--- src/rtl/spi_pkg.sv ---
// Shared types and default parameters for the SPI slave.
package spi_pkg;
   typedef enum logic [1:0] {IDLE = 2'd0, LOAD = 2'd1, SHIFT = 2'd2} state_e;
   localparam int             N_DEF     = 8;
   localparam logic [7:0]     DUMMY_DEF = 8'hFF;
endpackage

--- src/rtl/spi_sync.sv ---
// Two-flop synchronizer with an extra history flop for edge detection.
module spi_sync #(
   parameter logic RST_VAL = 1'b0
) (
   input  logic clk_i,
   input  logic rst_i,
   input  logic async_i,
   output logic sync_o,
   output logic rise_o,
   output logic fall_o
);
   logic meta_q, meta_d;
   logic sync_q, sync_d;
   logic prev_q, prev_d;

   always_comb begin
      meta_d = async_i;
      sync_d = meta_q;
      prev_d = sync_q;
   end

   always_ff @(posedge clk_i or negedge rst_i) begin
      if (!rst_i) begin
         meta_q <= RST_VAL;
         sync_q <= RST_VAL;
         prev_q <= RST_VAL;
      end else begin
         meta_q <= meta_d;
         sync_q <= sync_d;
         prev_q <= prev_d;
      end
   end

   assign sync_o = sync_q;
   assign rise_o = sync_q & ~prev_q;
   assign fall_o = ~sync_q & prev_q;
endmodule

--- src/rtl/spi_slave.sv ---
// SPI mode-0 slave, MSB first, with tx holding register and rx output register.
module spi_slave
   import spi_pkg::*;
#(
   parameter int           N     = N_DEF,
   parameter logic [N-1:0] DUMMY = N'(DUMMY_DEF)
) (
   input  logic         clk_i,
   input  logic         rst_i,
   input  logic         sclk_i,
   input  logic         cs_ni,
   input  logic         mosi_i,
   output logic         miso_o,
   input  logic [N-1:0] tx_data_i,
   input  logic         tx_valid_i,
   output logic         tx_ready_o,
   output logic [N-1:0] rx_data_o,
   output logic         rx_valid_o,
   input  logic         rx_ready_i,
   output logic         overrun_o,
   output logic         underrun_o,
   input  logic         clr_flags_i,
   output logic         busy_o
);
   localparam int          CW   = $clog2(N + 1);
   localparam logic [CW-1:0] LAST = CW'(N - 1);

   logic cs_s, cs_fall, cs_rise_unused;
   logic sclk_rise, sclk_fall, sclk_s_unused;
   logic mosi_s, mosi_rise_unused, mosi_fall_unused;

   spi_sync #(.RST_VAL(1'b1)) u_sync_cs (
      .clk_i(clk_i), .rst_i(rst_i), .async_i(cs_ni),
      .sync_o(cs_s), .rise_o(cs_rise_unused), .fall_o(cs_fall));
   spi_sync #(.RST_VAL(1'b0)) u_sync_sclk (
      .clk_i(clk_i), .rst_i(rst_i), .async_i(sclk_i),
      .sync_o(sclk_s_unused), .rise_o(sclk_rise), .fall_o(sclk_fall));
   spi_sync #(.RST_VAL(1'b0)) u_sync_mosi (
      .clk_i(clk_i), .rst_i(rst_i), .async_i(mosi_i),
      .sync_o(mosi_s), .rise_o(mosi_rise_unused), .fall_o(mosi_fall_unused));

   state_e        state_q, state_d;
   logic [CW-1:0] cnt_q, cnt_d;
   logic [N-1:0]  tx_sh_q, tx_sh_d;
   logic [N-2:0]  rx_sh_q, rx_sh_d;
   logic [N-1:0]  rx_next;
   logic [N-1:0]  hold_q, hold_d;
   logic          hold_full_q, hold_full_d;
   logic [N-1:0]  rx_data_q, rx_data_d;
   logic          rx_valid_q, rx_valid_d;
   logic          ovr_q, ovr_d;
   logic          und_q, und_d;

   assign rx_next = {rx_sh_q, mosi_s};

   always_comb begin
      state_d     = state_q;
      cnt_d       = cnt_q;
      tx_sh_d     = tx_sh_q;
      rx_sh_d     = rx_sh_q;
      hold_d      = hold_q;
      hold_full_d = hold_full_q;
      rx_data_d   = rx_data_q;
      rx_valid_d  = rx_valid_q;
      ovr_d       = ovr_q;
      und_d       = und_q;

      // Clears come first so a same-cycle set below wins.
      if (clr_flags_i) begin
         ovr_d = 1'b0;
         und_d = 1'b0;
      end
      if (rx_valid_q && rx_ready_i) rx_valid_d = 1'b0;

      case (state_q)
         IDLE: if (cs_fall) state_d = LOAD;
         LOAD: begin
            tx_sh_d     = hold_full_q ? hold_q : DUMMY;
            und_d       = und_d | ~hold_full_q;
            hold_full_d = 1'b0;
            cnt_d       = '0;
            rx_sh_d     = '0;
            state_d     = SHIFT;
         end
         SHIFT: begin
            if (sclk_rise && !cs_s) begin
               rx_sh_d = rx_next[N-2:0];
               cnt_d   = cnt_q + CW'(1);
               if (cnt_q == LAST) begin
                  rx_data_d  = rx_next;
                  rx_valid_d = 1'b1;
                  if (rx_valid_q && !rx_ready_i) ovr_d = 1'b1;
                  state_d    = LOAD;
               end
            end else if (sclk_fall && cnt_q != '0) begin
               // The fall preceding a word's first sample leaves the freshly loaded MSB in place.
               tx_sh_d = {tx_sh_q[N-2:0], 1'b0};
            end
         end
         default: state_d = IDLE;
      endcase

      if (tx_valid_i && !hold_full_q) begin
         hold_d      = tx_data_i;
         hold_full_d = 1'b1;
      end
      if (cs_s) state_d = IDLE;
   end

   always_ff @(posedge clk_i or negedge rst_i) begin
      if (!rst_i) begin
         state_q     <= IDLE;
         cnt_q       <= '0;
         tx_sh_q     <= '0;
         rx_sh_q     <= '0;
         hold_q      <= '0;
         hold_full_q <= 1'b0;
         rx_data_q   <= '0;
         rx_valid_q  <= 1'b0;
         ovr_q       <= 1'b0;
         und_q       <= 1'b0;
      end else begin
         state_q     <= state_d;
         cnt_q       <= cnt_d;
         tx_sh_q     <= tx_sh_d;
         rx_sh_q     <= rx_sh_d;
         hold_q      <= hold_d;
         hold_full_q <= hold_full_d;
         rx_data_q   <= rx_data_d;
         rx_valid_q  <= rx_valid_d;
         ovr_q       <= ovr_d;
         und_q       <= und_d;
      end
   end

   assign miso_o     = ~cs_s & tx_sh_q[N-1];
   assign tx_ready_o = ~hold_full_q;
   assign rx_data_o  = rx_data_q;
   assign rx_valid_o = rx_valid_q;
   assign overrun_o  = ovr_q;
   assign underrun_o = und_q;
   assign busy_o     = (state_q != IDLE);
endmodule

--- config.mk ---
export PLATFORM = asap7
export DESIGN_NAME = spi_slave
export DESIGN_NICKNAME = d
export VERILOG_FILES = /design/src/rtl/spi_pkg.sv /design/src/rtl/spi_sync.sv /design/src/rtl/spi_slave.sv
export SDC_FILE = /design/constraint.sdc
export NUM_CORES = 1
export LEC_CHECK = 0
export BUFFER_PORTS_ARGS = -buffer_cell BUFx2_ASAP7_75t_R
export CAP_MARGIN = 15
export CORE_ASPECT_RATIO = 1.1
export CORE_UTILIZATION = 62
export CORNER = BC
export DETAILED_ROUTE_END_ITERATION = 8
export GPL_ROUTABILITY_DRIVEN = 0
export PLACE_DENSITY = 0.86
export SYNTH_ARGS = -nofsm -noshare
export SYNTH_HDL_FRONTEND = slang
export SYNTH_SLANG_ARGS = --single-unit
--- constraint.sdc ---
# times in ps, capacitances in fF
create_clock -name clk_i -period 290 [get_ports clk_i]
set_input_delay 29 -clock clk_i [delete_from_list [all_inputs] [get_ports clk_i]]
set_output_delay 29 -clock clk_i [all_outputs]
set_load 2 [all_outputs]
After elaboration in Yosys (flattened, before gate mapping):

Cells that the tools add are included.
W data, S select, Z words.

* reduce and logical (&&, ||, !) cells: 17
* bitwise operators: 9
* $add $sub $neg: 1
* muxes and demuxes: 26
* equal/unequal tests: 9

Operators by type and width (count)
* $mux W8: 3
* $pmux W8 S2: 1
* $pmux W7 S2: 1
* $mux W1: 13
* $ne A3 B2 Y1 const B: 3
* $reduce_and A3 Y1: 3
* $mux W2: 4
* $pmux W4 S2: 1
* $mux W7: 1
* $ne A2 B2 Y1 const B: 3
* $pmux W2 S3: 1
* $reduce_bool A2 Y1: 3
* $logic_and A1 B1 Y1: 5
* $add A4 B1 Y4 const B: 1
* $and A1 B1 Y1: 4
* $eq A4 B3 Y1 const B: 1
* $mux W4: 1
* $not A1 Y1: 4
* $reduce_bool A4 Y1: 1
* $logic_not A1 Y1: 3
* $eq A2 B1 Y1 const B: 1
* $eq A2 B2 Y1 const B: 1
* $logic_not A2 Y1: 1
* $reduce_and A2 Y1: 1
* $or A1 B1 Y1: 1

* bits of input ports: 16
* output and inout bits: 14
* register bits: 49

Longest topological paths before layout:

Gate-level depths: netlist of run 1.

* depth in word-level cells: 6
* depth in mapped cells: 6

Modules after synthesis:

From an unflattened synthesis of run 1, not the netlist that was laid out.

* cells, all modules: 210
* area total of the unflattened synthesis: 33.592 um^2

By module, submodules not included
* spi_slave: times used 1, cells each 186, area each 28.956 um^2
* spi_sync: times used 3, cells each 8, area each 1.545 um^2

Worst setup path before layout of run 1:

OpenSTA, ideal clock, no wires.

* path type: reg2reg
* start point: register cnt_q[0]
* end point: register tx_sh_q[7]
* required time: 274.7 ps
* stages on the path, launching flop included: 6
* buffers on the path: 1
* setup slack: 126.0 ps
* data arrival time: 148.7 ps
* clock period less this slack: 164.0 ps
* library setup time: 15.3 ps
* cells stage by stage: DFFASRHQNx1 > AND4x1 > OR5x1 > BUFx3 > AO221x1 > OAI21x1

* word-level cells in the longest chain between the ends: 4

Ends and longest elaborated chain
* start, declared: RTL line spi_slave.sv:43 `logic [CW-1:0] cnt_q, cnt_d;`
* start signal, assigned: RTL line spi_slave.sv:124 `cnt_q <= cnt_d;`
* $reduce_bool A4 Y1: RTL line spi_slave.sv:95 `end else if (sclk_fall && cnt_q != '0) begin`
* $logic_and A1 B1 Y1: RTL line spi_slave.sv:95
* $ne A2 B2 Y1 (no source line)
* $reduce_and A3 Y1 (no source line)
* end signal, assigned: RTL line spi_slave.sv:125 `tx_sh_q <= tx_sh_d;`
* end, declared: RTL line spi_slave.sv:44 `logic [N-1:0] tx_sh_q, tx_sh_d;`

No other way between the ends.
A chain may end at the register's enable or synchronous reset.

Final worst setup path of run 1:

* start point: register state_q[1]
* end point: register ovr_q (netlist: overrun_o)

* word-level cells in the longest chain between the ends: 2

Ends and longest elaborated chain
* start, declared: RTL line spi_slave.sv:42 `state_e state_q, state_d;`
* start signal, assigned: RTL line spi_slave.sv:123 `state_q <= state_d;`
* $eq A2 B2 Y1: RTL line spi_slave.sv:75 `case (state_q)`
* $mux W1: RTL line spi_slave.sv:75
* via ovr_d: RTL line spi_slave.sv:51 `logic ovr_q, ovr_d;`
* end signal, assigned: RTL line spi_slave.sv:131 `ovr_q <= ovr_d;`
* end, declared: RTL line spi_slave.sv:51

The timed path passes the listed nets, and every way through them passes these cells.

==> results of run 1 <==
## cell families after synthesis
family / count (synthesis) / share of synthesized area
flip-flops: 49 / 0.573
buffers and inverters: 34 / 0.0617
AO/OA/AOI/OAI: 56 / 0.205
other: 1 / 0.00135
AND/OR/NAND/NOR: 52 / 0.158
## stage by stage
step	area (µm²)	utilization	hold WS, ps	total power [W]	instances
after floorplan	34.5	-	3.21	0.000417	240
after CTS	39.5	0.790	2.09	0.000598	338
after global routing	39.5	0.790	0.171	0.000615	338
after global placement	37.4	0.748	30.1	0.000441	314
after detailed placement	37.4	0.748	30.3	0.000443	314
final	39.5	0.790	1.99	0.000597	338
## worst paths after layout
check | endpoint | depth (start not counted)
hold reg to reg | u_sync_mosi.sync_o | 1
setup reg to reg | overrun_o | 4
hold / removal | hold_q[2] | 2
setup / recovery | overrun_o | 4
max in group asynchronous | rx_sh_q[1] | 3
min in group clk_i | underrun_o | 3
## per-layer routing
layer | wire length, µm | vias to the layer above | global-route usage | share of wire
M5 | 12 | 0 | 0.0248 | 0.025
M7 | 0 | - | 0 | 0
M4 | 61 | 12 | 0.0348 | 0.13
M6 | 0 | 0 | 0 | 0
M3 | 249 | 119 | 0.163 | 0.51
M1 | - | 789 | - | -
M2 | 163 | 1111 | 0.156 | 0.34
## power breakdown
group | internal (W) | switching, W
clock network | 0.0000779 | 0.0000765
logic | 0.0000794 | 0.0000702
registers | 0.000254 | 0.0000386
## critical path: cells and delay by family (launching register included)
family / cells / cell delay, ps
flops: 1 / 77
simple gates: 2 / 77
buf+inv: 1 / 30
compound gates: 1 / 17
## registers in the layout, indices dropped and copies added (netlist names)
| register | flops |
|---|---|
| u_sync_mosi.sync_o | 1 |
| underrun_o | 1 |
| u_sync_cs.sync_o | 1 |
| cnt_q | 4 |
| u_sync_sclk.sync_o | 1 |
| u_sync_cs.meta_q | 1 |
| rx_sh_q | 7 |
| hold_q | 8 |
| u_sync_cs.prev_q | 1 |
| hold_full_q | 1 |
| rx_data_o | 8 |
| rx_valid_o | 1 |
| u_sync_sclk.meta_q | 1 |
| u_sync_sclk.prev_q | 1 |
| u_sync_mosi.meta_q | 1 |
| tx_sh_q | 8 |
| state_q | 2 |
| overrun_o | 1 |
## placed cells by master (no fill, tap or decap), drive strengths merged, types with 3 or more instances in the layout
| cell type | instances |
|---|---|
| NAND2 | 16 |
| BUF | 54 |
| AOI21 | 8 |
| OAI21 | 15 |
| AO21 | 3 |
| OA211 | 8 |
| AO221 | 8 |
| OA21 | 11 |
| INV | 24 |
| TIEHI | 49 |
| DFFASRHQN | 49 |
| AND2 | 6 |
| OR3 | 9 |
| NOR2 | 3 |
| AND3 | 12 |
## timing repair
item,CTS,global route
hold buffers,16,0
hold endpoints to repair,31,0
setup buffers,0,0
## layout make-up
type	instances	area [µm²]
flip-flops and latches	49	18.6
multi-input cells	108	11.8
fillers	249	10.5
repair buffers	46	3.37
tie cells	49	2.14
well taps	54	1.57
inverters	24	1.11
clock buffers	8	0.948
==> impl_metrics.json, run 1 <==
{
  "outcome": "completed",
  "critical_path.max_stage_delay_ps": 77,
  "hp-class": "primary input to async pin",
  "tightest_slew_ps": 111,
  "hpwl_um": 361,
  "wl_per_cell_um": 1.44,
  "ys_top_cells_by_count": "49 x DFFASRHQNx1, 22 x INVx1, 15 x OAI21x1",
  "dp_slack_ps": 77.7,
  "rsz0062_at_grt": "false",
  "syn_area_per_cell_um2": 0.169,
  "n_antenna_cell": 0,
  "area_growth_pct": 21.9,
  "synth.top_cell.area_share": 0.573,
  "synth_seq_cells": 49,
  "worstPathRequired_ps": 317,
  "max_freq_mhz": 4500,
  "period_needed_ps": 222,
  "reg2reg_from": "state_q[1]",
  "rows": 27,
  "start_kind": "register",
  "port_buffers": 29,
  "fp.dieW_um": 8.89,
  "netlist_instances": 192,
  "clockRootBuffer": "BUFx2",
  "dieArea_um2": 85.2,
  "htree_levels": 2,
  "cts_resized": 0,
  "dr.first_iter.drc_count": 27,
  "drv_cap": 0,
  "slew_headroom": 0.653,
  "synth_area_leaders": "DFFASRHQNx1 57%, OAI21x1 5.4%, NAND2x1 3.5%",
  "slew_violations": 0,
  "start_util": 0.648,
  "finalCritPeriodShare": 0.766,
  "setup.reg_to_reg.worst_slack_ps": 68,
  "path_max_fanout": 21,
  "grt_pass1_vias": 1947,
  "cp-startpoint": "state_q[1]",
  "power.density_nw_per_um2": 15100,
  "final-hold-violation-count": 0,
  "fin_nets": 299,
  "setup-tns-final_ps": 0,
  "vias": 2031,
  "yosysWarningCount": 1,
  "drc_errors": 0,
  "core_area_um2": 50.0,
  "numClockSinks": 49,
  "tritoncts": "built",
  "ys_seq_area_frac": 0.573,
  "crit_slowest_cell": "DFFASRHQNx1",
  "postRouteAntennaNets": 0,
  "async_flop_share": 1.00,
  "ir_drop_v": 0.00441,
  "finalSetupViolCount": 0,
  "cp_data_arrival_time_ps": 249,
  "path_class": "register to register",
  "yosys.area.top_type": "DFFASRHQNx1",
  "dr.pass1.iters": 2,
  "crit_path_end_kind": "register",
  "yosysMostFrequentCell": "DFFASRHQNx1",
  "path_cells": "INVx1, AND5x2, NAND2x2, OAI22x1",
  "io_pins": 30,
  "synth_ff_type": "DFFASRHQNx1",
  "clk_pin_slew_ps": 32,
  "drive_gt1_frac": 0.306,
  "synth_cell_types": 29,
  "grt.total_usage": 0.0771,
  "skew_ps": 5.00,
  "grt_pass1_wl_um": 832,
  "wl_um": 486,
  "grt.overflow.total": 0,
  "clock_latency_ps": 42,
  "numCtsBuffers": 5,
  "clock_path_buffers": 2,
  "fp.dieH_um": 9.58,
  "synth_area_um2": 32.4,
  "grt_max_degree": 29,
  "avgViaCountPerCell": 6.01,
  "setup_ws_ps": 67.9,
  "leakage_nw": 16.6
}
No activity file was read; power rests on OpenSTA's default activity.
==> inputs of run 2 (changes only) <==
--- a/config.mk
+++ b/config.mk
@@ -5,14 +5,15 @@
 export SDC_FILE = /design/constraint.sdc
 export NUM_CORES = 1
 export LEC_CHECK = 0
+export ABC_AREA = 1
 export BUFFER_PORTS_ARGS = -buffer_cell BUFx2_ASAP7_75t_R
 export CAP_MARGIN = 15
 export CORE_ASPECT_RATIO = 1.1
-export CORE_UTILIZATION = 62
+export CORE_UTILIZATION = 58
 export CORNER = BC
 export DETAILED_ROUTE_END_ITERATION = 8
 export GPL_ROUTABILITY_DRIVEN = 0
-export PLACE_DENSITY = 0.86
+export PLACE_DENSITY = 0.81
 export SYNTH_ARGS = -nofsm -noshare
 export SYNTH_HDL_FRONTEND = slang
 export SYNTH_SLANG_ARGS = --single-unit
==> constraint.sdc (replaced) <==
# times in ps, capacitances in fF
create_clock -name clk_i -period 230 [get_ports clk_i]
set_input_delay 23 -clock clk_i [delete_from_list [all_inputs] [get_ports clk_i]]
set_output_delay 23 -clock clk_i [all_outputs]
set_load 2 [all_outputs]
==> run 2 against run 1 <==
Flip-flop and latch count is the same. Largest power group unchanged. Cell area rose by 11%. Die area rose by 13%.
==> impl_metrics.json, run 2 <==
{
  "outcome": "completed",
  "max_freq_mhz": 5290,
  "leakage_nw": 19.6,
  "setup-tns-final_ps": 0,
  "path_class": "register to register",
  "tritoncts": "built",
  "drv_cap": 0,
  "yosysMostFrequentCell": "NAND2x1",
  "postCtsSetupBuffers": 0,
  "netlist_instances": 243,
  "path_max_fanout": 9,
  "rsz0062_at_grt": "false",
  "vias": 2222,
  "instances_no_fill": 410,
  "fp.dieW_um": 9.45,
  "setup_ws_ps": 41.1,
  "rows": 30,
  "postPlaceCellArea_um2": 41.3,
  "numCtsBuffers": 5,
  "n_antenna_cell": 0,
  "clockRootBuffer": "BUFx2",
  "skew_ps": 3.97,
  "wl_per_cell_um": 1.34,
  "finalSetupViolCount": 0,
  "synth_seq_cells": 49,
  "async_flop_share": 1.00,
  "design_area_um2": 43.7,
  "slew_headroom": 0.612,
  "area_growth_pct": 23.5,
  "io_pins": 30,
  "synth_area_leaders": "DFFASRHQNx1 52%, NAND2x1 13%, OAI21x1 12%",
  "htree_levels": 2,
  "most-common-layout-cells": "57 x BUFx2, 52 x NAND2x1, 49 x DFFASRHQNx1, 49 x TIEHIx1, 41 x INVx1",
  "hp-class": "primary input to register",
  "crit_path_end_kind": "register",
  "dp.cells": 379,
  "finalCritPeriodShare": 0.822,
  "start_kind": "register",
  "ys_seq_area_frac": 0.525,
  "core_area_um2": 59.9,
  "synth.top_cell.area_share": 0.525,
  "final-hold-violation-count": 0,
  "synth_area_um2": 35.4,
  "synth_ff_type": "DFFASRHQNx1",
  "cp_data_arrival_time_ps": 218,
  "dieArea_um2": 96.3,
  "synth_cell_types": 21,
  "yosys.area.top_type": "DFFASRHQNx1",
  "drc_errors": 0,
  "grt.overflow.total": 0,
  "avgViaCountPerCell": 5.42,
  "drive_gt1_frac": 0.246,
  "ys_top_cells_by_count": "52 x NAND2x1, 49 x DFFASRHQNx1, 41 x INVx1",
  "wl_um": 548,
  "power.density_nw_per_um2": 20400,
  "fp.dieH_um": 10.2,
  "yosysWarningCount": 1,
  "clk_pin_slew_ps": 32,
  "slew_violations": 0,
  "finalPower_w": 0.000893,
  "dr.first_iter.drc_count": 44,
  "hpwl_um": 408,
  "ir_drop_v": 0.00434,
  "tightest_slew_ps": 124,
  "postRouteAntennaNets": 0,
  "grt_pass1_vias": 2152,
  "worstPathRequired_ps": 259,
  "start_util": 0.591,
  "syn_area_per_cell_um2": 0.146,
  "port_buffers": 29,
  "fin_nets": 365,
  "numClockSinks": 49,
  "grt_pass1_wl_um": 943,
  "layout_commonest_cell": "BUFx2",
  "grt.total_usage": 0.0775,
  "dr.pass1.iters": 3,
  "clock_path_buffers": 2,
  "period_needed_ps": 189,
  "fill_cells": 310,
  "clock_latency_ps": 42,
  "grt_max_degree": 39,
  "dp_slack_ps": 47.3
}
## run 2: changes by cell type in the layout (fill, tap and decap cells not counted), sizes merged, moves of 8 or more
cell | before | now
INV | 24 | 48
BUF | 54 | 63
OA21 | 11 | 1
AND3 | 12 | 1
NAND2 | 16 | 55
NOR2 | 3 | 20
AO221 | 8 | 0
OAI21 | 15 | 37
OR3 | 9 | 0
## run 2: per-layer routing
metal / share of wire / up-vias / track usage / wire, µm
M2: 0.34 / 1197 / 0.157 / 188
M6: 0 / 0 / 0 / 0
M7: 0 / - / 0 / 0
M4: 0.089 / 20 / 0.0297 / 49
M3: 0.53 / 99 / 0.168 / 291
M1: - / 906 / - / -
M5: 0.035 / 0 / 0.0236 / 19
## run 2: path summary, 6_finish.rpt
path / start / to / slack (ps) / depth (start not counted)
max in group asynchronous: rst_i / hold_q[3] / 153 / 3
worst min-delay path: tx_data_i[6] / hold_q[6] / 1 / 3
min in group asynchronous: rst_i / rx_data_o[1] / 8 / 2
worst max-delay path: state_q[0] / rx_sh_q[0] / 41 / 5
worst max register to register: state_q[0] / rx_sh_q[0] / 41 / 5
worst min register to register: u_sync_mosi.meta_q / u_sync_mosi.sync_o / 29 / 1
## run 2: final cells by class
| type | count | area (µm²) | area share |
|---|---|---|---|
| flip-flops and latches | 49 | 18.6 | 0.425 |
| well taps | 60 | 1.75 | 0.0400 |
| multi-input cells | 141 | 14.1 | 0.324 |
| repair buffers | 57 | 4.23 | 0.0967 |
| clock buffers | 6 | 0.598 | 0.0137 |
| clock inverters | 2 | 0.146 | 0.00334 |
| tie cells | 49 | 2.14 | 0.0490 |
| inverters | 46 | 2.13 | 0.0487 |
## run 2: repair_timing
action	in CTS	in global routing
hold buffers	20	3
setup endpoints to repair	0	0
endpoints found under the hold margin	16	3
resized for setup	0	0
## run 2: metrics by stage
stage	utilization	hold slack, ps
global placement	0.689	24.1
detailed placement	0.689	24.1
global route	0.729	0.0113
floorplan	-	-2.79
finish	0.729	1.49
CTS	0.726	0.255
## run 2: critical path, stage by stage, from the launching register on
cell         delay, ps
DFFASRHQNx1         67
INVx2               16
NOR2x2              18
AOI21x1             39
INVx3               20
OAI21x1             12
## run 2: cells by family after synthesis
family	after synthesis	share of synthesized area
AO/OA/AOI/OAI	54	0.169
buffers and inverters	52	0.0745
flip-flops	49	0.525
other	1	0.00124
AND/OR/NAND/NOR	87	0.230
## run 2: report_power, final
| group | internal [W] | leakage (nW) | switching (W) |
|---|---|---|---|
| sequential | 0.000338 | 5.35 | 0.0000509 |
| combinational | 0.000136 | 13.7 | 0.000199 |
| clock | 0.0000645 | 0.544 | 0.000105 |
| total | 0.000539 | 19.6 | 0.000354 |
==> inputs of run 3 (changes only) <==
--- a/config.mk
+++ b/config.mk
@@ -5,7 +5,7 @@
 export SDC_FILE = /design/constraint.sdc
 export NUM_CORES = 1
 export LEC_CHECK = 0
-export ABC_AREA = 1
+export ABC_AREA = 0
 export BUFFER_PORTS_ARGS = -buffer_cell BUFx2_ASAP7_75t_R
 export CAP_MARGIN = 15
 export CORE_ASPECT_RATIO = 1.1
==> constraint.sdc (replaced) <==
# times in ps, capacitances in fF
create_clock -name clk_i -period 191 [get_ports clk_i]
set_input_delay 19.1 -clock clk_i [delete_from_list [all_inputs] [get_ports clk_i]]
set_output_delay 19.1 -clock clk_i [all_outputs]
set_load 2 [all_outputs]
==> run 3 against run 2 <==
Total power is 1.8% lower. Clock power is 15% higher. Die area is 6.8% lower. Critical path depth is 1 lower. Register-to-register slack worse by 35 ps. Worst setup slack worse by 35 ps. Flip-flop and latch count stayed put. Global-route usage is 0.49 points lower. Cell area is 6.4% lower. Sequential power is 14% higher. Non-clock buffer count is 10 higher. Critical path type unchanged. Critical endpoint is now tx_sh_q[2]. Highest routed layer unchanged.
==> impl_metrics.json, run 3 (same netlist as run 1, synthesis figures left out) <==
{
  "outcome": "completed",
  "fill_cells": 268,
  "rows": 28,
  "io_pins": 30,
  "wl_per_cell_um": 1.41,
  "path_max_fanout": 9,
  "instances_no_fill": 360,
  "drv_cap": 0,
  "numCtsBuffers": 5,
  "vias": 2147,
  "start_kind": "register",
  "layout_commonest_cell": "BUFx2",
  "slew_violations": 0,
  "max_freq_mhz": 5420,
  "clock_path_buffers": 2,
  "core_area_um2": 53.5,
  "skew_ps": 3.89,
  "cp_data_arrival_time_ps": 212,
  "setup-tns-final_ps": 0,
  "cts_resized": 0,
  "wl_m3_um": 268,
  "fp.dieW_um": 9.13,
  "dieArea_um2": 89.8,
  "tightest_slew_ps": 113,
  "design_area_um2": 40.9,
  "ir_drop_v": 0.00560,
  "hp-class": "primary input to register",
  "wl_um": 508,
  "clk_pin_slew_ps": 30,
  "dp.cells": 322,
  "clock_latency_ps": 41,
  "fin_nets": 320,
  "numClockSinks": 49,
  "hpwl_um": 354,
  "tritoncts": "built",
  "clockRootBuffer": "BUFx2",
  "post-route-util": 0.765,
  "seqCellArea_um2": 18.6,
  "drc_errors": 0,
  "power.density_nw_per_um2": 21400,
  "postCtsSetupBuffers": 0,
  "drive_gt1_frac": 0.352,
  "path_class": "register to register",
  "postRouteAntennaNets": 0,
  "drt-m2-wl_um": 183,
  "port_buffers": 29,
  "postPlaceCellArea_um2": 38.0,
  "critical_path.max_stage_delay_ps": 60,
  "final-hold-violation-count": 0,
  "n_antenna_cell": 0,
  "crit_slowest_cell": "DFFASRHQNx1",
  "grt.overflow.total": 0,
  "worstPathRequired_ps": 218,
  "hp-start": "clr_flags_i",
  "avgViaCountPerCell": 5.96,
  "area_growth_pct": 26.2,
  "path_cells": "AND4x1, OR5x1, AO221x1, OAI21x1",
  "grt.total_usage": 0.0726,
  "fp.dieH_um": 9.84,
  "crit_path_end_kind": "register",
  "finalSetupViolCount": 0,
  "multi_input_area_um2": 11.8,
  "finalPower_w": 0.000877,
  "finalCritPeriodShare": 0.966,
  "htree_levels": 2,
  "dr.first_iter.drc_count": 76,
  "reg2reg_from": "cnt_q[0]",
  "period_needed_ps": 185,
  "maxUsedRoutingLayer": "M5",
  "cp-startpoint": "cnt_q[0]",
  "rsz0062_at_grt": "false",
  "grt_pass1_wl_um": 869,
  "start_util": 0.606,
  "slew_headroom": 0.648,
  "leakage_nw": 17.5,
  "most-common-layout-cells": "65 x BUFx2, 49 x DFFASRHQNx1, 49 x TIEHIx1",
  "dr.pass1.iters": 4,
  "grt_max_degree": 25,
  "dr_wl_m4_um": 39,
  "grt_pass1_vias": 2011,
  "hold_buffers": 26
}
run 3: area by class of cell:
cell class	count	area share
clock buffer	6	0.0146
clock inverter	1	0.00178
inverter	24	0.0271
multi-input combinational	108	0.288
sequential	49	0.454
tap	56	0.0399
tie	49	0.0524
timing repair buffer	67	0.122
run 3: report_power, final:
group          switching, W  internal, W
Clock              0.000120    0.0000744
Combinational      0.000112     0.000128
Sequential        0.0000568     0.000386
Total              0.000289     0.000588
run 3: through the flow:
stage	hold WS, ps	setup slack (ps)
global placement	20.1	13.2
finish	3.96	6.47
CTS	0.0331	7.28
detailed placement	20.2	11.6
floorplan	-6.69	27.0
global route	1.47	2.54
run 3: per-layer routing:
metal / GRT usage / vias to the layer above
M7: 0 / -
M6: 0 / 0
M5: 0.0254 / 0
M4: 0.0284 / 18
M3: 0.152 / 105
M2: 0.149 / 1194
M1: - / 830
run 3: worst paths after layout:
check	slack, ps	endpoint	cells past startpoint
min	4	underrun_o	4
max reg2reg	6	tx_sh_q[2]	4
min in group asynchronous	7	u_sync_sclk.sync_o	3
max in group asynchronous	126	rx_data_o[5]	4
max	6	tx_sh_q[2]	4
min reg2reg	32	u_sync_cs.sync_o	1
run 3: critical path, delay by kind of cell, from the launching register on:
| family | cells | cell delay, ps |
|---|---|---|
| DFF | 1 | 60 |
| and+or+nand+nor | 2 | 72 |
| AOI/OAI and AO/OA | 2 | 38 |
